Note: the PDK is modified. The flow below ran on IHP SG13G2 with a modified .lib file, in which the cells' delays, pin capacitances and power were randomly rescaled. The results are therefore not those of the original IHP SG13G2. The other PDK files (.lef, .gds, wire RC) are unchanged.

**src/rtl/mem_instr_seq_if.sv**
```systemverilog
// Bundle of the instruction handshake and the nibble-memory port for mem_instr_seq.
// The environment (instruction source plus memory) takes the master side; the sequencer takes the slave side.
interface mem_instr_seq_if #(
    parameter int unsigned ROW_W  = 3,
    parameter int unsigned DATA_W = 4
) ();
    logic              in_valid;
    logic              in_ready;
    logic              in_op;
    logic [ROW_W-1:0]  in_row;
    logic              in_sector;
    logic [ROW_W-1:0]  mem_row_addr;
    logic              mem_sector;
    logic              mem_read_write;
    logic [DATA_W-1:0] mem_data_in;
    logic [DATA_W-1:0] mem_data_out;

    modport master (
        output in_valid, in_op, in_row, in_sector, mem_data_out,
        input  in_ready, mem_row_addr, mem_sector, mem_read_write, mem_data_in
    );

    modport slave (
        input  in_valid, in_op, in_row, in_sector, mem_data_out,
        output in_ready, mem_row_addr, mem_sector, mem_read_write, mem_data_in
    );
endinterface

```
**src/rtl/mem_instr_seq.sv**
```systemverilog
// Load/store sequencer in front of the 8x8 nibble memory: buffers instructions in a FIFO
// and owns accumulator r0, absorbing the memory's one-cycle registered read latency.
module mem_instr_seq #(
    parameter int unsigned FIFO_DEPTH = 4,
    parameter int unsigned ROW_W      = 3,
    parameter int unsigned DATA_W     = 4
) (
    input  logic              clk,
    input  logic              rst_n,
    mem_instr_seq_if.slave    bus,
    output logic [DATA_W-1:0] r0,
    output logic              load_done,
    output logic              busy
);
    localparam int unsigned PtrW = (FIFO_DEPTH > 1) ? $clog2(FIFO_DEPTH) : 1;
    localparam int unsigned CntW = $clog2(FIFO_DEPTH + 1);

    typedef struct packed {
        logic             op;
        logic [ROW_W-1:0] row;
        logic             sector;
    } instr_t;

    typedef enum logic [1:0] {StIdle, StLd, StCap, StSt} state_e;

    instr_t            fifo_q [FIFO_DEPTH];
    instr_t            fifo_d [FIFO_DEPTH];
    logic [PtrW-1:0]   wr_ptr_q, wr_ptr_d;
    logic [PtrW-1:0]   rd_ptr_q, rd_ptr_d;
    logic [CntW-1:0]   count_q, count_d;
    state_e            state_q, state_d;
    logic [ROW_W-1:0]  row_q, row_d;
    logic              sector_q, sector_d;
    logic              rw_q, rw_d;
    logic [DATA_W-1:0] din_q, din_d;
    logic [DATA_W-1:0] r0_q, r0_d;
    logic              load_done_q, load_done_d;

    logic   in_ready;
    logic   push;
    logic   pop;
    instr_t head;
    instr_t incoming;

    // Ready depends only on registered occupancy, so a pop never lets a push through early.
    assign in_ready = (count_q != CntW'(FIFO_DEPTH));
    assign push     = bus.in_valid && in_ready;
    assign head     = fifo_q[rd_ptr_q];
    assign incoming = '{op: bus.in_op, row: bus.in_row, sector: bus.in_sector};

    always_comb begin
        fifo_d   = fifo_q;
        wr_ptr_d = wr_ptr_q;
        rd_ptr_d = rd_ptr_q;
        count_d  = count_q;
        if (push) begin
            fifo_d[wr_ptr_q] = incoming;
            wr_ptr_d         = PtrW'(wr_ptr_q + 1'b1);
        end
        if (pop) begin
            rd_ptr_d = PtrW'(rd_ptr_q + 1'b1);
        end
        case ({push, pop})
            2'b10:   count_d = CntW'(count_q + 1'b1);
            2'b01:   count_d = CntW'(count_q - 1'b1);
            default: count_d = count_q;
        endcase
    end

    always_comb begin
        state_d     = state_q;
        row_d       = row_q;
        sector_d    = sector_q;
        rw_d        = rw_q;
        din_d       = din_q;
        r0_d        = r0_q;
        load_done_d = 1'b0;
        pop         = 1'b0;
        case (state_q)
            StIdle: begin
                if (count_q != '0) begin
                    pop      = 1'b1;
                    row_d    = head.row;
                    sector_d = head.sector;
                    if (head.op) begin
                        rw_d    = 1'b1;
                        din_d   = '0;
                        state_d = StLd;
                    end else begin
                        // Store data is r0 as it stands at issue, which already includes a prior load.
                        rw_d    = 1'b0;
                        din_d   = r0_q;
                        state_d = StSt;
                    end
                end
            end
            StLd: begin
                state_d = StCap;
            end
            StCap: begin
                r0_d        = bus.mem_data_out;
                load_done_d = 1'b1;
                state_d     = StIdle;
            end
            StSt: begin
                rw_d    = 1'b1;
                din_d   = '0;
                state_d = StIdle;
            end
            default: begin
                state_d = StIdle;
            end
        endcase
    end

    always_ff @(posedge clk or negedge rst_n) begin
        if (!rst_n) begin
            for (int i = 0; i < FIFO_DEPTH; i++) begin
                fifo_q[i] <= '0;
            end
            wr_ptr_q    <= '0;
            rd_ptr_q    <= '0;
            count_q     <= '0;
            state_q     <= StIdle;
            row_q       <= '0;
            sector_q    <= 1'b0;
            rw_q        <= 1'b1;
            din_q       <= '0;
            r0_q        <= '0;
            load_done_q <= 1'b0;
        end else begin
            fifo_q      <= fifo_d;
            wr_ptr_q    <= wr_ptr_d;
            rd_ptr_q    <= rd_ptr_d;
            count_q     <= count_d;
            state_q     <= state_d;
            row_q       <= row_d;
            sector_q    <= sector_d;
            rw_q        <= rw_d;
            din_q       <= din_d;
            r0_q        <= r0_d;
            load_done_q <= load_done_d;
        end
    end

    assign bus.in_ready       = in_ready;
    assign bus.mem_row_addr   = row_q;
    assign bus.mem_sector     = sector_q;
    assign bus.mem_read_write = rw_q;
    assign bus.mem_data_in    = din_q;
    assign r0                 = r0_q;
    assign load_done          = load_done_q;
    assign busy               = (state_q != StIdle) || (count_q != '0);
endmodule

```
**src/flat_wrapper.sv**
```systemverilog
// flat-port wrapper written by rule: the top's interface ports become plain ports
module mem_instr_seq_flat 
#(
    parameter int unsigned FIFO_DEPTH = 4,
    parameter int unsigned ROW_W      = 3,
    parameter int unsigned DATA_W     = 4
)
  (clk, rst_n, r0, load_done, busy, bus_in_valid, bus_in_op, bus_in_row, bus_in_sector, bus_mem_data_out, bus_in_ready, bus_mem_row_addr, bus_mem_sector, bus_mem_read_write, bus_mem_data_in);
  mem_instr_seq_if #(.ROW_W(ROW_W), .DATA_W(DATA_W)) bus_i ();
  input  logic clk;
  input  logic rst_n;
  output logic [DATA_W-1:0] r0;
  output logic load_done;
  output logic busy;
  input wire logic [$bits(bus_i.in_valid)-1:0] bus_in_valid;
  input wire logic [$bits(bus_i.in_op)-1:0] bus_in_op;
  input wire logic [$bits(bus_i.in_row)-1:0] bus_in_row;
  input wire logic [$bits(bus_i.in_sector)-1:0] bus_in_sector;
  input wire logic [$bits(bus_i.mem_data_out)-1:0] bus_mem_data_out;
  output wire logic [$bits(bus_i.in_ready)-1:0] bus_in_ready;
  output wire logic [$bits(bus_i.mem_row_addr)-1:0] bus_mem_row_addr;
  output wire logic [$bits(bus_i.mem_sector)-1:0] bus_mem_sector;
  output wire logic [$bits(bus_i.mem_read_write)-1:0] bus_mem_read_write;
  output wire logic [$bits(bus_i.mem_data_in)-1:0] bus_mem_data_in;
  assign bus_i.in_valid = bus_in_valid;
  assign bus_i.in_op = bus_in_op;
  assign bus_i.in_row = bus_in_row;
  assign bus_i.in_sector = bus_in_sector;
  assign bus_i.mem_data_out = bus_mem_data_out;
  assign bus_in_ready = bus_i.in_ready;
  assign bus_mem_row_addr = bus_i.mem_row_addr;
  assign bus_mem_sector = bus_i.mem_sector;
  assign bus_mem_read_write = bus_i.mem_read_write;
  assign bus_mem_data_in = bus_i.mem_data_in;
  mem_instr_seq #(.FIFO_DEPTH(FIFO_DEPTH), .ROW_W(ROW_W), .DATA_W(DATA_W)) u_core (.clk(clk), .rst_n(rst_n), .bus(bus_i), .r0(r0), .load_done(load_done), .busy(busy));
endmodule
```
**config.mk**
```make
export PLATFORM = ihp-sg13g2
export DESIGN_NAME = mem_instr_seq_flat
export DESIGN_NICKNAME = d
export VERILOG_FILES = /design/src/rtl/mem_instr_seq_if.sv /design/src/rtl/mem_instr_seq.sv /design/src/flat_wrapper.sv
export SDC_FILE = /design/constraint.sdc
export NUM_CORES = 1
export LEC_CHECK = 0
export ABC_CLOCK_PERIOD_IN_PS = 2400
export BUFFER_PORTS_ARGS = -buffer_cell sg13g2_buf_2
export CORE_MARGIN = 25
export CORE_UTILIZATION = 60
export CTS_CLUSTER_DIAMETER = 40
export DETAILED_ROUTE_END_ITERATION = 16
export LIB_FILES = /design/modified/sg13g2_stdcell_typ_1p20V_25C.lib
export PLACE_DENSITY = 0.85
export SYNTH_ARGS = -nofsm -noshare
export SYNTH_HDL_FRONTEND = slang
export SYNTH_SLANG_ARGS = --single-unit
```
**constraint.sdc**
```tcl
create_clock -name clk -period 2.4 [get_ports clk]
set_input_delay 0.24 -clock clk [delete_from_list [all_inputs] [get_ports clk]]
set_output_delay 0.24 -clock clk [all_outputs]
set_load 0.005 [all_outputs]
```
**ihp-sg13g2_excerpts/config.mk**
```make
# Excerpt of ihp-sg13g2/config.mk
# The design's config.mk overrides what is set with ?=.
export DONT_USE_CELLS += \
sg13g2_lgcp_1 \
sg13g2_sighold \
sg13g2_slgcp_1 \
sg13g2_dfrbp_2
export IO_PLACER_V ?= Metal2
export IO_PLACER_H ?= Metal3
export MIN_ROUTING_LAYER    ?= Metal2
export MAX_ROUTING_LAYER    ?= Metal5
```
**ihp-sg13g2_excerpts/tech.lef**
```lef
# Excerpt of ihp-sg13g2/lef/sg13g2_tech.lef
LAYER Metal2
  TYPE ROUTING ;
  DIRECTION VERTICAL ;
  PITCH 0.48 ;
  WIDTH 0.20 ;
END Metal2
LAYER Metal3
  TYPE ROUTING ;
  DIRECTION HORIZONTAL ;
  PITCH 0.42 ;
  WIDTH 0.20 ;
END Metal3
LAYER Metal4
  TYPE ROUTING ;
  DIRECTION VERTICAL ;
  PITCH 0.48 ;
  WIDTH 0.20 ;
END Metal4
LAYER Metal5
  TYPE ROUTING ;
  DIRECTION HORIZONTAL ;
  PITCH 0.42 ;
  WIDTH 0.20 ;
END Metal5
# Excerpt of ihp-sg13g2/lef/sg13g2_stdcell.lef
SITE CoreSite
  CLASS CORE ;
  SIZE 0.48 BY 3.78 ;
END CoreSite
```
**ihp-sg13g2_excerpts/setRC.tcl**
```tcl
# Excerpt of ihp-sg13g2/setRC.tcl
# kohm/um and pF/um, for estimates until the routed wires are extracted.
set_layer_rc -layer Metal2 -resistance 2.53519E-03 -capacitance 1.69121E-04
set_layer_rc -layer Metal3 -resistance 1.54329E-03 -capacitance 1.82832E-04
set_layer_rc -layer Metal4 -resistance 6.31424E-04 -capacitance 1.66454E-04
set_layer_rc -layer Metal5 -resistance 6.84051E-04 -capacitance 8.57431E-05
set_wire_rc -signal -resistance 2.07259E-03 -capacitance 1.73072E-04
set_wire_rc -clock -resistance 2.48603E-03 -capacitance 1.44812E-04
```
**ihp-sg13g2_excerpts/modified/cells.lib**
```liberty
/* modified .lib (not the original values) */
/* Excerpt of the modified library that the flow read. Cells: for some kinds of gate, the type with
   the most instances after synthesis (run 1). It also covers part of the worst setup path after
   synthesis (run 1). Some of that path's arcs have their delay table, with only the index points
   near the path's slews and loads. Where several tables fit an arc's edges, the slowest sets its
   delay; tables that set no delay on this path are left out. Further tables are examples, with
   their first few index points only. Other cells, attributes and tables are omitted. */
/* /design/modified/sg13g2_stdcell_typ_1p20V_25C.lib (modified) */
library (sg13g2_stdcell_typ_1p20V_25C) {
  delay_model : table_lookup;
  capacitive_load_unit (1,pf);
  leakage_power_unit : "1pW";
  time_unit : "1ns";
  voltage_unit : "1V";
  input_threshold_pct_fall : 50;
  input_threshold_pct_rise : 50;
  nom_voltage : 1.2;
  output_threshold_pct_fall : 50;
  output_threshold_pct_rise : 50;
  slew_lower_threshold_pct_fall : 20;
  slew_lower_threshold_pct_rise : 20;
  slew_upper_threshold_pct_fall : 80;
  slew_upper_threshold_pct_rise : 80;
  power_lut_template (POWER_7x7ds1) {
    variable_1 : input_transition_time;
    variable_2 : total_output_net_capacitance;
  }
  lu_table_template (TIMING_DELAY_7x7ds1) {
    variable_1 : input_net_transition;
    variable_2 : total_output_net_capacitance;
  }
  power_lut_template (passive_POWER_7x1ds1) {
    variable_1 : input_transition_time;
  }
  cell (sg13g2_a21oi_1) {
    area : 9.072;
    cell_leakage_power : 67.5414;
    pin (Y) {
      direction : "output";
      function : "!((A1*A2)+B1)";
      max_capacitance : 0.3;
    }
    pin (A1) {
      direction : "input";
      capacitance : 0.00235086;
    }
    pin (A2) {
      direction : "input";
      capacitance : 0.0023786;
    }
    pin (B1) {
      direction : "input";
      capacitance : 0.00224507;
    }
  }
  cell (sg13g2_a21oi_2) {
    area : 14.5152;
    pin (Y) {
      direction : "output";
      function : "!((A1*A2)+B1)";
      max_capacitance : 0.6;
      timing () {
        related_pin : "A2";
        timing_sense : negative_unate;
        timing_type : combinational;
        cell_rise (TIMING_DELAY_7x7ds1) {
          index_1 ("0.0186, 0.0966, 0.174");
          index_2 ("0.001, 0.0468, 0.078");
          values ( \
            "0.0617044, 0.224725, 0.334024", \
            "0.0950438, 0.264816, 0.374269", \
            "0.114387, 0.298496, 0.409068" \
          );
        }
      }
    }
    pin (A1) {
      direction : "input";
      capacitance : 0.00453417;
    }
    pin (A2) {
      direction : "input";
      capacitance : 0.00474262;
    }
    pin (B1) {
      direction : "input";
      capacitance : 0.00439929;
    }
  }
  cell (sg13g2_and2_1) {
    area : 9.072;
    cell_leakage_power : 123.849;
    pin (X) {
      direction : "output";
      function : "(A*B)";
      max_capacitance : 0.3;
      timing () {
        related_pin : "A";
        timing_sense : positive_unate;
        timing_type : combinational;
        cell_rise (TIMING_DELAY_7x7ds1) {
          index_1 ("0.0186, 0.0966, 0.174");
          index_2 ("0.001, 0.0234");
          values ( \
            "0.0875127, 0.178308", \
            "0.130003, 0.222083", \
            "0.157887, 0.251057" \
          );
        }
      }
    }
    pin (A) {
      direction : "input";
      capacitance : 0.0019832;
    }
    pin (B) {
      direction : "input";
      capacitance : 0.00197817;
    }
  }
  cell (sg13g2_buf_2) {
    area : 9.072;
    cell_leakage_power : 179.73;
    pin (X) {
      direction : "output";
      function : "A";
      max_capacitance : 0.6;
      timing () {
        related_pin : "A";
        timing_sense : positive_unate;
        timing_type : combinational;
        cell_rise (TIMING_DELAY_7x7ds1) {
          index_1 ("0.0186, 0.0966");
          index_2 ("0.001, 0.0468, 0.078");
          values ( \
            "0.0953161, 0.214543, 0.288944", \
            "0.158964, 0.280029, 0.354348" \
          );
        }
      }
    }
    pin (A) {
      direction : "input";
      capacitance : 0.00238353;
    }
  }
  cell (sg13g2_dfrbpq_1) {
    area : 48.9888;
    cell_leakage_power : 433.939;
    pin (Q) {
      direction : "output";
      function : "IQ";
      max_capacitance : 0.3;
      timing () {
        related_pin : "CLK";
        timing_sense : non_unate;
        timing_type : rising_edge;
        cell_rise (TIMING_DELAY_7x7ds1) {
          index_1 ("0.0186, 0.0966");
          index_2 ("0.0234, 0.039");
          values ( \
            "0.285807, 0.341685", \
            "0.335016, 0.391043" \
          );
        }
      }
    }
    pin (CLK) {
      direction : "input";
      capacitance : 0.00182799;
      internal_power () {
        rise_power (passive_POWER_7x1ds1) {
          index_1 ("0.0186, 0.0966, 0.174");
          values ( \
            "0.0112677, 0.0108737, 0.0109006" \
          );
        }
      }
    }
    pin (D) {
      direction : "input";
      capacitance : 0.000936949;
    }
    pin (RESET_B) {
      direction : "input";
      capacitance : 0.0033572;
    }
    ff (IQ,IQN) {
      clear : "RESET_B'";
      clocked_on : "CLK";
      next_state : "D";
    }
  }
  cell (sg13g2_inv_1) {
    area : 5.4432;
    cell_leakage_power : 73.0837;
    pin (Y) {
      direction : "output";
      function : "!(A)";
      max_capacitance : 0.3;
      timing () {
        related_pin : "A";
        timing_sense : negative_unate;
        timing_type : combinational;
        cell_rise (TIMING_DELAY_7x7ds1) {
          index_1 ("0.0186, 0.0966");
          index_2 ("0.001, 0.0234, 0.039");
          values ( \
            "0.0351656, 0.145174, 0.219114", \
            "0.0681151, 0.217818, 0.294705" \
          );
        }
      }
    }
    pin (A) {
      direction : "input";
      capacitance : 0.00252336;
    }
  }
  cell (sg13g2_mux2_1) {
    area : 18.144;
    cell_leakage_power : 199.535;
    pin (X) {
      direction : "output";
      function : "(!S*A0)+(S*A1)";
      max_capacitance : 0.3;
      timing () {
        related_pin : "S";
        timing_sense : negative_unate;
        timing_type : combinational;
        when : "(A0 * !A1)";
        cell_fall (TIMING_DELAY_7x7ds1) {
          index_1 ("0.0966, 0.174, 0.3294");
          index_2 ("0.001, 0.0234, 0.039");
          values ( \
            "0.252828, 0.349856, 0.403142", \
            "0.284101, 0.380955, 0.43446", \
            "0.32896, 0.425952, 0.47931" \
          );
        }
      }
      internal_power () {
        related_pin : "S";
        rise_power (POWER_7x7ds1) {
          index_1 ("0.0186, 0.0966, 0.174");
          index_2 ("0.001, 0.0234");
          values ( \
            "0.0124352, 0.0129566", \
            "0.01231, 0.012805", \
            "0.0122673, 0.0126653" \
          );
        }
      }
    }
    pin (A0) {
      direction : "input";
      capacitance : 0.00228005;
    }
    pin (A1) {
      direction : "input";
      capacitance : 0.00236538;
    }
    pin (S) {
      direction : "input";
      capacitance : 0.00414125;
    }
  }
  cell (sg13g2_nand2_1) {
    area : 7.2576;
    cell_leakage_power : 73.121;
    pin (Y) {
      direction : "output";
      function : "!(A*B)";
      max_capacitance : 0.3;
      timing () {
        related_pin : "A";
        timing_sense : negative_unate;
        timing_type : combinational;
        cell_rise (TIMING_DELAY_7x7ds1) {
          index_1 ("0.0186, 0.0966");
          index_2 ("0.001, 0.0234, 0.039");
          values ( \
            "0.0245354, 0.0938091, 0.140504", \
            "0.047202, 0.139874, 0.188234" \
          );
        }
      }
      internal_power () {
        related_pin : "B";
        rise_power (POWER_7x7ds1) {
          index_1 ("0.0186, 0.0966");
          index_2 ("0.001, 0.0234, 0.039");
          values ( \
            "0.00270459, 0.00290915, 0.00287493", \
            "0.00249308, 0.00272041, 0.00272762" \
          );
        }
      }
    }
    pin (A) {
      direction : "input";
      capacitance : 0.00202015;
    }
    pin (B) {
      direction : "input";
      capacitance : 0.00208468;
    }
  }
  cell (sg13g2_nor2_2) {
    area : 10.8864;
    cell_leakage_power : 109.468;
    pin (Y) {
      direction : "output";
      function : "!(A+B)";
      max_capacitance : 0.3;
      timing () {
        related_pin : "A";
        timing_sense : negative_unate;
        timing_type : combinational;
        cell_fall (TIMING_DELAY_7x7ds1) {
          index_1 ("0.0186, 0.0966, 0.174");
          index_2 ("0.001, 0.0234");
          values ( \
            "0.0349943, 0.075209", \
            "0.0723571, 0.13611", \
            "0.0933716, 0.177286" \
          );
        }
      }
    }
    pin (A) {
      direction : "input";
      capacitance : 0.00464266;
    }
    pin (B) {
      direction : "input";
      capacitance : 0.00448346;
    }
  }
  cell (sg13g2_nor2b_2) {
    area : 12.7008;
    pin (Y) {
      direction : "output";
      function : "!(A+!B_N)";
      max_capacitance : 0.6;
      timing () {
        related_pin : "B_N";
        timing_sense : positive_unate;
        timing_type : combinational;
        cell_rise (TIMING_DELAY_7x7ds1) {
          index_1 ("0.0186, 0.0966, 0.174");
          index_2 ("0.001, 0.0468");
          values ( \
            "0.116265, 0.316693", \
            "0.172544, 0.373148", \
            "0.209908, 0.411686" \
          );
        }
      }
    }
    pin (A) {
      direction : "input";
      capacitance : 0.00453732;
    }
    pin (B_N) {
      direction : "input";
      capacitance : 0.00214438;
    }
  }
  cell (sg13g2_o21ai_1) {
    area : 9.072;
    cell_leakage_power : 122.841;
    pin (Y) {
      direction : "output";
      function : "!((A1+A2)*B1)";
      max_capacitance : 0.3;
      timing () {
        related_pin : "A1";
        timing_sense : negative_unate;
        timing_type : combinational;
        cell_rise (TIMING_DELAY_7x7ds1) {
          index_1 ("0.0186, 0.0966");
          index_2 ("0.001, 0.0234");
          values ( \
            "0.114299, 0.382402", \
            "0.163046, 0.437815" \
          );
        }
      }
    }
    pin (A1) {
      direction : "input";
      capacitance : 0.00249495;
    }
    pin (A2) {
      direction : "input";
      capacitance : 0.00247204;
    }
    pin (B1) {
      direction : "input";
      capacitance : 0.00237513;
    }
  }
  cell (sg13g2_or3_1) {
    area : 12.7008;
    cell_leakage_power : 145.088;
    pin (X) {
      direction : "output";
      function : "(A+B+C)";
      max_capacitance : 0.3;
      timing () {
        related_pin : "A";
        timing_sense : positive_unate;
        timing_type : combinational;
        cell_rise (TIMING_DELAY_7x7ds1) {
          index_1 ("0.0186, 0.0966, 0.174");
          index_2 ("0.001, 0.0234, 0.039");
          values ( \
            "0.0729487, 0.149383, 0.198775", \
            "0.119149, 0.196029, 0.245376", \
            "0.15056, 0.228674, 0.277978" \
          );
        }
      }
    }
    pin (A) {
      direction : "input";
      capacitance : 0.00186785;
    }
    pin (B) {
      direction : "input";
      capacitance : 0.00181989;
    }
    pin (C) {
      direction : "input";
      capacitance : 0.00173022;
    }
  }
  cell (sg13g2_xnor2_1) {
    area : 14.5152;
    cell_leakage_power : 231.773;
    pin (Y) {
      direction : "output";
      function : "!(A^B)";
      max_capacitance : 0.3;
      timing () {
        related_pin : "A";
        timing_sense : non_unate;
        timing_type : combinational;
        cell_rise (TIMING_DELAY_7x7ds1) {
          index_1 ("0.0186, 0.0966, 0.174");
          index_2 ("0.001, 0.0234, 0.039");
          values ( \
            "0.0543961, 0.186415, 0.276347", \
            "0.0819378, 0.218583, 0.308879", \
            "0.0990472, 0.246367, 0.337443" \
          );
        }
      }
    }
    pin (A) {
      direction : "input";
      capacitance : 0.00387904;
    }
    pin (B) {
      direction : "input";
      capacitance : 0.00351093;
    }
  }
}
```
Results with the modified .lib:
==> After elaboration in Yosys (flattened, before gate mapping) <==
Cells that the tools add are included.
{ "word_totals": {"reg_bits": 43, "inputBits": 12, "output_inout_bits": 16, "word_cells": 68} }
{ "classes": {"add_sub_neg": 4, "order_cmp": 3, "n_eq_ne": 7, "muxes": 19, "bitwise_logic": 2, "n_reduce_logical": 11} }
{ "op_table": {"columns": ["operator", "n"], "rows": [
  ["bitwise mux 20 bit", 1],
  ["2-to-1 mux 5 bit", 3],
  ["binary-select mux 5 bit (select 2 bit)", 1],
  ["demux 5 bit (select 2 bit)", 1],
  ["2-to-1 mux 4 bit", 2],
  ["case mux 4 bit (2 select lines)", 1],
  ["== test 2 bit, second input constant", 3],
  [">= comparator 3 bit, second input constant", 2],
  ["NOT 2 -> 3 bit", 2],
  ["case mux 2 bit (3 select lines)", 1],
  ["case mux 3 bit (2 select lines)", 1],
  ["nonzero test 2 bit", 3],
  ["2-to-1 mux 1 bit", 5],
  ["adder 2 x 1 -> 2 bit, second input constant", 2],
  ["== test 2 x 1 -> 1 bit, second input constant", 2],
  ["2-to-1 mux 2 bit", 2],
  ["AND reduction 2 bit", 2],
  ["adder 3 x 1 -> 3 bit, second input constant", 1],
  ["less-than comparator 3 x 1 -> 1 bit, second input constant", 1],
  ["!= test 3 bit, second input constant", 1],
  ["nonzero test 3 bit", 1],
  ["subtractor 3 x 1 -> 3 bit, second input constant", 1],
  ["logical AND 1 bit", 2],
  ["logical NOT 2 bit", 1],
  ["other kinds (4)", 4]
]} }

==> Longest topological paths before layout <==
Gate-level depths: netlist (run 1).
{ "logic_depth": {"ltp_word": 7, "depth_mapped": 6, "ltp_nobuf": 5} }

==> Worst setup path before layout (run 1) <==
OpenSTA, ideal clock, no wires.
{ "synth_timing": {"kind": "register to register", "startpoint": "register u_core.count_q[0]", "endpoint": "register u_core.fifo_q[10] (netlist bit)", "setup_ps": 163, "arrival_ps": 1026, "path_slack_ps": 1212, "path_stages_with_launch": 5, "path_buffers": 0, "period_less_slack_ps": 1188, "path_cell_list": "dfrbpq_1 nor2_2 a21oi_2 nor2b_2 mux2_1"} }
{ "synth_between": {"elab_chain_len": 2} }
{ "synth_lines": {"columns": ["element", "line_no", "source"], "rows": [
  ["from (decl)", "mem_instr_seq.sv:30", "logic [CntW-1:0] count_q, count_d;"],
  ["from (signal assigned)", "mem_instr_seq.sv:135", "count_q <= count_d;"],
  ["!= test 3 bit", "mem_instr_seq.sv:46", "assign in_ready = (count_q != CntW'(FIFO_DEPTH));"],
  ["logical AND 1 bit", "mem_instr_seq.sv:47", "assign push = bus.in_valid && in_ready;"],
  ["to (signal assigned)", "mem_instr_seq.sv:132", "fifo_q <= fifo_d;"],
  ["to (decl)", "mem_instr_seq.sv:26", "instr_t fifo_q [FIFO_DEPTH];"]
]} }
No other way between the ends.
A chain may end at the register's enable or synchronous reset.

==> Final worst setup path (run 1) <==
{ "layout_timing": {"startpoint": "register u_core.state_q[1]", "endpoint": "register u_core.row_q[0], in the netlist u_core.bus.mem_row_addr[0]"} }
{ "layout_between": {"elab_chain_len": 2} }
{ "layout_lines": {"columns": ["element", "line_no", "source"], "rows": [
  ["from (decl)", "mem_instr_seq.sv:31", "state_e state_q, state_d;"],
  ["from (signal assigned)", "mem_instr_seq.sv:124", "state_q <= StIdle;"],
  ["from (signal assigned)", "mem_instr_seq.sv:136", "state_q <= state_d;"],
  ["logical NOT 2 bit", "mem_instr_seq.sv:79", "case (state_q)"],
  ["AND reduction 2 bit (no line)", null, null],
  ["to (signal assigned)", "mem_instr_seq.sv:137", "row_q <= row_d;"],
  ["to (decl)", "mem_instr_seq.sv:32", "logic [ROW_W-1:0] row_q, row_d;"]
]} }
No other way between the ends.

==> The excerpt's cells in the synthesized netlist (run 1) <==
{ "synth_cell_usage": {"columns": ["cell", "n", "total_area_um2"], "rows": [
  ["dfrbpq_1", 43, 2106.5],
  ["mux2_1", 28, 508.0],
  ["nand2_1", 11, 79.8],
  ["o21ai_1", 8, 72.6],
  ["nor2_2", 5, 54.4],
  ["xnor2_1", 4, 58.1],
  ["a21oi_1", 3, 27.2],
  ["buf_2", 3, 27.2],
  ["nor2b_2", 2, 25.4],
  ["or3_1", 2, 25.4],
  ["inv_1", 2, 10.9],
  ["a21oi_2", 1, 14.5],
  ["and2_1", 1, 9.1],
  ["other types (14)", 30, 480.8],
  ["total", 143, 3500.0]
]} }

==> Slew, load and delay along the worst setup path after synthesis (run 1) <==
OpenSTA, ideal clock, no wires.
{ "synth_launch": {"kind": "register to register", "launch_clk_at_ns": 0.0000} }
{ "synth_arcs": {"columns": ["cell", "arc", "edge_in_out", "input_transition_ns", "fanout", "load_pF", "arc_delay_ns", "out_arrival_ns"], "rows": [
  ["dfrbpq_1", "CLK to Q", "rise to rise", 0.0000, 10, 0.0256, 0.2819, 0.2819],
  ["nor2_2", "A to Y", "rise to fall", 0.1443, 2, 0.0085, 0.1108, 0.3927],
  ["a21oi_2", "A2 to Y", "fall to rise", 0.0709, 3, 0.0080, 0.1095, 0.5022],
  ["nor2b_2", "B_N to Y", "rise to rise", 0.0760, 5, 0.0209, 0.2448, 0.7470],
  ["mux2_1", "S to X", "rise to fall", 0.1613, 1, 0.0009, 0.2787, 1.0257]
]} }
{ "synth_path_end": {"arrival_ns": 1.0257, "t_required_ns": 2.2372, "path_slack_ns": 1.2115} }

Results with the modified .lib:
==> impl_summary.md, run 1 <==
Status
The run finished with clean final reports.

CTS
The clock reaches the later pin of the worst-skew pair after around 400 ps. No sink is reached through more buffers than the 2 on the longest clock path. The cell at the root of the clock tree is sg13g2_buf_4. Gates resized during post-CTS repair numbered 0. The sink count of the clock tree is 43.

The H-tree was split into 3 levels. The register clock-pin slew on the reported worst setup and hold paths is 70 ps. The post-CTS setup-driven buffer insertion count is 0. The number of hold buffers added after CTS is 0. The number of buffers inserted during clock tree synthesis is 9. The CTS tree is built.

Routing
The count of TritonRoute iterations in the first routing pass is 4. Dividing the detail-routed wire length by the instance count gives 27.7 um. The routed via count divided by cell count is between 6 and 7. The routed design has roughly 5300 um of wire. The remaining antenna violation count is 0. The number of vias after detailed routing is 1215. The initial DRC count is 94. After detailed routing, the number of remaining DRC violations is 0.

Critical path
STA classifies the critical path endpoint as a register. The required time of the critical path is 2650 ps. The data arrival at the endpoint of the critical path is about 1900 ps. The cell family contributing the most delay on the critical path is simple AND/OR/NAND/NOR gates. In this run the worst path has a maximum fanout of 8. The critical path class is register to register. In this design, the stage delay of the slowest critical-path cell is 310 ps. Together, buffers and inverters on the worst path number 2. Walking the worst path, the cells encountered are nor2_2 -> nand2b_1 -> inv_8 -> buf_1 -> mux2_1. The cell with the largest stage delay on the worst path is sg13g2_mux2_1.

The worst setup path is launched from a register.

Timing
Setup repair after global routing left no endpoint under its margin. The clock tree skew after final layout is 6.09 ps. Setup violations remaining at the end of the flow were counted as 0. For this run, the top clock speed supported by timing is between 0.6 and 0.7 GHz. The number of slew-limit violations in the final report is 0. The number of max-fanout violations in the final report came to 0. The total count of hold-check failures in the final report is 0. After routing, the total negative slack on setup checks comes to 0 ps. The worst hold slack is 92.7 ps.

The worst relative slew slack is 82.8%. At the pin with the least slew margin, the transition time is 430 ps. The final critical path takes up 66.8% of the cycle. Counting I/O delays and the setup requirement, the final critical path takes 1600 ps.

Yosys
Of the post-synthesis cell area, the dominant cell type holds between 60% and 70%. In the synthesized netlist, the number of instances is 143. Synthesis instantiated 27 different standard cells from the library. For this run, the number of Yosys warnings is 1. After synthesis, flip-flops and latches occupy 60.2% of the total area. The synthesized netlist net count is roughly 160. The average footprint of a synthesized cell is 24.5 sq um.

In the synthesized netlist the dominant register cell turns out to be sg13g2_dfrbpq_1. The combined area of all synthesized cells is 3500 sq um. The cell type contributing the most total cell area after synthesis is sg13g2_dfrbpq_1. Sorting the synthesized cells by area gives the leading types as sg13g2_dfrbpq_1, sg13g2_mux2_1, sg13g2_mux4_1.

The most repeated cell in the gate-level netlist after synthesis is sg13g2_dfrbpq_1. The commonest cells after synthesis are sg13g2_dfrbpq_1, sg13g2_mux2_1, sg13g2_nand2_1. After synthesis the netlist holds a flip-flop and latch count of 43.

Floorplanning
28 I/O pins were placed. The initial utilization of the core area, before any placement, comes to between 60% and 70%. The y dimension of the die is 126 um. The floorplan step set the die width to around 130 um.

The full die area is about 16000 sq um. The core footprint is 5450 sq um. The well-tap cell count is 0. The total number of placement rows is 19.

Final layout
The repair_antennas step left the layout with diodes totalling 0. At the end of the flow, the number of nets in the layout was between 150 and 200. Relative to the synthesized area, the layout overhead comes to 11.9%. The post-route netlist has 24.7% of its cells at a drive strength greater than 1. The post-layout instance count excluding filler cells is 190. The core occupancy in the finished layout is 71.9%.

GRT
In the global route stage, overall resource usage came out at 5.03%. The global-route wire length before repair is 8790 um. Summed over all layers, the global routing overflow is 0. The number of antenna violations at the first check in global routing was 0. Entering global routing, the biggest net connects 9 pins. The via count of the first global-routing pass is 1332.

Power
For this design the ratio of total power to cell area is around 740 nW/um^2. For this design the static power due to leakage is 103 nW. VDD sags by at most 6.99 mV.

Min path
The class of the most critical hold timing path is input pin to register.

Placement
After legalization and detailed placement, the total HPWL measured 4110 um. The congestion estimate from routability-driven global placement came to 0.505. The count of port buffers added during placement is 27. Counting tap cells, the placed design contains a total of around 180 instances.

Run
The number of maximum-capacitance violations is 0.
[cell usage in the layout (no fill, tap or decap)]
master / n
sg13g2_a21oi_1: 3
sg13g2_a21oi_2: 1
sg13g2_a221oi_1: 1
sg13g2_and2_1: 1
sg13g2_buf_1: 17
sg13g2_buf_2: 27
sg13g2_buf_4: 9
sg13g2_dfrbpq_1: 43
sg13g2_inv_1: 2
sg13g2_inv_8: 1
sg13g2_mux2_1: 28
sg13g2_mux4_1: 5
sg13g2_nand2_1: 11
sg13g2_nand2_2: 1
sg13g2_nand2b_1: 3
sg13g2_nand3_1: 9
sg13g2_nand3b_1: 2
sg13g2_nand4_1: 1
sg13g2_nor2_1: 1
sg13g2_nor2_2: 5
sg13g2_nor2b_2: 2
sg13g2_nor3_2: 1
sg13g2_o21ai_1: 8
sg13g2_or2_1: 1
sg13g2_or3_1: 2
sg13g2_xnor2_1: 4
sg13g2_xor2_1: 1
[registers in the layout (all words and copies together) (netlist names), 2 cells and up]
register                 flops
u_core.bus.mem_row_addr      3
u_core.rd_ptr_q              2
u_core.state_q               2
u_core.bus.mem_data_in       4
u_core.count_q               3
u_core.wr_ptr_q              2
u_core.r0                    4
u_core.fifo_q               20
[layout make-up]
class                      count  area [sq um]
timing repair buffer          39           332
inverter                       3          29.0
multi-input combinational     91          1280
sequential                    43          2110
clock buffer                  14           167
fill                         226          1530
[power by group]
part	total, mW	switching [mW]	internal [mW]
sequential	1.63	0.146	1.49
clock	0.360	0.121	0.238
combinational	0.910	0.274	0.636
total	2.90	0.542	2.36
[worst min-delay path: cells and delay by family]
kind,cells,cell delay [ps]
and+or+nand+nor,1,50
buffers and inverters,1,110
xor gates and xnor gates,1,60
[logic make-up after synthesis]
| group | share of synthesized area [%] |
|---|---|
| AOI/OAI and AO/OA | 3.68 |
| xor gates and xnor gates | 2.07 |
| buffers and inverters | 3.16 |
| DFF | 60.2 |
| muxes | 20.0 |
| and+or+nand+nor | 10.9 |
[layer usage]
layer	routed length [um]	global-route usage (%)	part of all wire, %
Metal2	2760	12.2	52
Metal4	78	0.204	1.5
Metal5	0	0	0
Metal3	2430	8.18	46
[final timing paths]
check                                               start                                endpoint  slack, ps  cells past startpoint
setup / recovery            u_core.state_q[1]$_DFFE_PN0P_  u_core.bus.mem_row_addr[0]$_DFFE_PN0P_        800                      5
hold / removal                               bus_in_valid          u_core.wr_ptr_q[0]$_DFFE_PN0P_         90                      3
setup reg to reg            u_core.state_q[1]$_DFFE_PN0P_  u_core.bus.mem_row_addr[0]$_DFFE_PN0P_        800                      5
hold reg to reg            u_core.wr_ptr_q[0]$_DFFE_PN0P_          u_core.wr_ptr_q[0]$_DFFE_PN0P_        380                      1
max in group asynchronous                           rst_n            u_core.fifo_q[9]$_DFFE_PN0P_       1520                      3
min in group asynchronous                           rst_n           u_core.fifo_q[17]$_DFFE_PN0P_        110                      1
[per-stage QoR]
step | total power [mW] | setup slack (ps) | instance area [sq um]
floorplan | 2.34 | 1210 | 3500
global placement | 2.53 | 900 | 3750
detailed placement | 2.58 | 821 | 3750
CTS | 2.93 | 782 | 3920
global route | 3.07 | 623 | 3920
finish | 2.90 | 796 | 3920
Note: power is estimated with default switching activity, not from simulation.
==> inputs of run 2 (changes only) <==
- ABC_CLOCK_PERIOD_IN_PS: 2400 -> 1680
- CORE_UTILIZATION: 60 -> 56
- PLACE_DENSITY: 0.85 -> 0.8
- clock period: 2.4 -> 1.68 ns (I/O delays scaled with it)
Results with the modified .lib:
==> impl_summary.md, run 2 (synthesis gave the netlist of run 1 again) <==
Final layout
The count of inserted antenna diode cells is 0 (unchanged). The multi-input logic area is 1280 sq um (unchanged). The number of nets in the layout is 199 (unchanged). The share of post-route cells with drive strength above 1 is 26.3% (+1.6 points). The final standard cell area without fillers is 3930 sq um (+0.37%). The footprint of the flip-flops and latches is 2110 sq um (unchanged). The number of flip-flops under the largest register name came to 20 (unchanged). The filler cell count in the final layout is 278 (+23%). Compared with the post-synthesis result, the final layout area differs by 12.3%. The library cells used most frequently in the layout, excluding fill and tap cells, are sg13g2_dfrbpq_1, sg13g2_buf_2, sg13g2_mux2_1. The register with the most flip-flops is u_core.fifo_q. The library cell used most frequently in the layout, excluding fill and tap cells, is sg13g2_dfrbpq_1.

Power
The combinational group share of total power is 31.4% (about the same). The register share of total power is 56.3% (about the same). The peak ir drop on the vdd network is 5.20 mV (-26%). The clock share of power is 12.4% (about the same).

The leakage power was 125 nW (+21%). The power density of the placed cells is 1060 nW/um^2 (+43%). The internal cell power is 3.37 mW (+43%).

The switching share of power is 19.2% (+0.51 points). The net switching power of the design came to 801 uW (+48%).

CTS
The number of hold buffers added after CTS is 0 (unchanged). The sink count of the clock tree is 43 (unchanged). The CTS tree is built.

The number of resized instances in the post-cts repair step is 0 (unchanged). The insertion delay to the later sink of the worst-skew pair is 410 ps (about the same). Clock tree synthesis selected as its root buffer the cell sg13g2_buf_4. The worst-case clock buffer depth was 2 (unchanged). The H-tree depth is 3 (unchanged). The post-CTS setup-driven buffer insertion count is 0 (unchanged). The number of buffers inserted during clock tree synthesis is 9 (unchanged).

The register clock-pin slew on the reported worst setup and hold paths is 70 ps (about the same).

Timing
The final critical-path required period was 1500 ps (-106 ps). The slew of the pin with the lowest slew margin is 399 ps (-31.6 ps). The total count of hold-check failures in the final report is 0 (unchanged). The clock tree skew after final layout is 5.83 ps (-0.265 ps). The number of max-fanout violations in the final report came to 0 (unchanged). The ratio of final minimum period to clock period came to 89.2% (+22 points). The worst relative slew slack is 84.1% (+1.3 points). The final worst setup slack came to 182 ps (-614 ps). The number of endpoints failing setup at the final stage is 0 (unchanged). The worst hold slack is 28.3 ps (-64.4 ps). Setup repair after global routing left no endpoint under its margin.

The setup TNS came to 0 ps (unchanged). The fmax is 0.668 GHz (+7.0%). The number of slew-limit violations in the final report was 0 (unchanged).

Routing
The number of vias after detailed routing was 1208 (-0.58%). The overall routed net length is 5620 um (+6.7%). The wire length per cell is 29.6 um (+6.7%).

The initial DRC count is 75 (-20%). The remaining antenna violation count was 0 (unchanged). The count of TritonRoute iterations in the first routing pass is 4 (unchanged). The routed via count divided by cell count is 6.36 (-0.58%). The count of unresolved DRC violations after routing is 0 (unchanged).

Critical path
The cell with the largest stage delay on the worst path is sg13g2_dfrbpq_1. The logic depth of the worst register-to-register path was 5 (unchanged). The required time of the critical path is 1940 ps (-710 ps). The worst setup path is captured at a register. The signal on the critical path passes through nor2_2 -> nand2b_1 -> inv_8 -> buf_1 -> mux2_1. In this design, the largest share of critical-path delay is due to simple AND/OR/NAND/NOR gates. The worst register-to-register path begins at u_core.state_q[0]$_DFFE_PN0P_. The cell depth of the worst setup path is 5 (unchanged). The delay of the slowest cell on the worst path is 310 ps (about the same).

The number of buffer and inverter instances along the worst setup path is 2 (unchanged). The setup slack of the most critical reg-to-reg path is 180 ps (-610 ps). The peak fanout along the critical path is 8 (unchanged). The critical path is of the register to register type.

The endpoint identified for the worst register-to-register timing path is u_core.bus.mem_row_addr[2]$_DFFE_PN0P_. The data arrival at the endpoint of the critical path is 1760 ps (-90 ps). The startpoint class of the critical path is a register.

GRT
The total routing usage reported by global routing is 5.11% (+0.081 points). The number of antenna violations at the first check in global routing is 0 (unchanged). The largest net degree at the start of global routing is 9 (unchanged). The remaining global-route overflow is 0 (unchanged).

The via count of the first global-routing pass is 1389 (+4.3%). The global-route wire length before repair came to 8990 um (+2.2%).

Floorplanning
The total I/O pin count is 28 (unchanged). The initial cell density of the core is 59.2% (-5.1 points). The core footprint is 5910 sq um (+8.6%).

The total number of placement rows is 20 (+1). The full die area is 16700 sq um (+4.3%). The well-tap cell count came to 0 (unchanged). The y dimension of the die was 129 um (+2.1%). The horizontal die dimension is 129 um (+2.1%).

Min path
The worst hold path depth is 3 (unchanged). The startpoint identified for the worst hold timing path is bus_in_valid. The path class of the tightest hold or removal check is input pin to register.

The path with the worst hold slack has its endpoint at u_core.wr_ptr_q[0]$_DFFE_PN0P_.

Placement
The placer congestion estimate came to 0.471 (-6.8%). The post-placement setup slack is 207 ps (-614 ps). The post-DP HPWL was 4270 um (+3.7%).

The placed cell area came to 3750 sq um (about the same). The count of port buffers added during placement is 27 (unchanged).

Status
The run finished with clean final reports.

Run
The number of maximum-capacitance violations is 0 (unchanged).
[run 2: through the flow]
| step | util (%) | cells | power (mW) |
|---|---|---|---|
| 2_1_floorplan | - | 143 | 3.35 |
| 3_3_place_gp | 63.4 | 175 | 3.63 |
| 3_5_place_dp | 63.4 | 175 | 3.69 |
| 4_1_cts | 66.2 | 189 | 4.20 |
| 5_1_grt | 66.5 | 190 | 4.40 |
| 6_report | 66.5 | 190 | 4.18 |
[run 2: how the worst max path moves through the flow]
stage	end	startpoint
detailed placement	u_core.bus.mem_row_addr[1]$_DFFE_PN0P_	u_core.count_q[2]$_DFFE_PN0P_
global placement	u_core.state_q[1]$_DFFE_PN0P_	u_core.rd_ptr_q[0]$_DFFE_PN0P_
CTS	u_core.bus.mem_row_addr[2]$_DFFE_PN0P_	u_core.count_q[2]$_DFFE_PN0P_
global route	u_core.bus.mem_row_addr[1]$_DFFE_PN0P_	u_core.state_q[0]$_DFFE_PN0P_
finish	u_core.bus.mem_row_addr[2]$_DFFE_PN0P_	u_core.state_q[0]$_DFFE_PN0P_
floorplan	u_core.fifo_q[10]$_DFFE_PN0P_	u_core.count_q[0]$_DFFE_PN0P_
[run 2: power groups by stage]
stage / Clock, mW / Combinational, mW / Sequential (mW)
after global placement: 0 / 1.28 / 2.36
final: 0.516 / 1.31 / 2.35
after detailed placement: 0 / 1.31 / 2.38
after global routing: 0.574 / 1.43 / 2.40
after floorplan: 0 / 1.05 / 2.30
after CTS: 0.527 / 1.32 / 2.36
[run 2: final cells by class]
class | instances | area share (%)
flip-flops and latches | 43 | 53.6
clock buffers | 14 | 4.25
inverters | 3 | 0.738
repair buffers | 39 | 8.81
multi-input cells | 91 | 32.6
[run 2: worst min-delay path, delay by kind of cell]
kind	cells	cell delay [ps]
buf+inv	1	120
xor+xnor	1	60
simple gates	1	50
[run 2: per-layer routing]
| metal | GRT usage [%] | wire [um] |
|---|---|---|
| Metal2 | 13.4 | 3200 |
| Metal3 | 7.70 | 2360 |
| Metal4 | 0 | 58 |
| Metal5 | 0 | 0 |
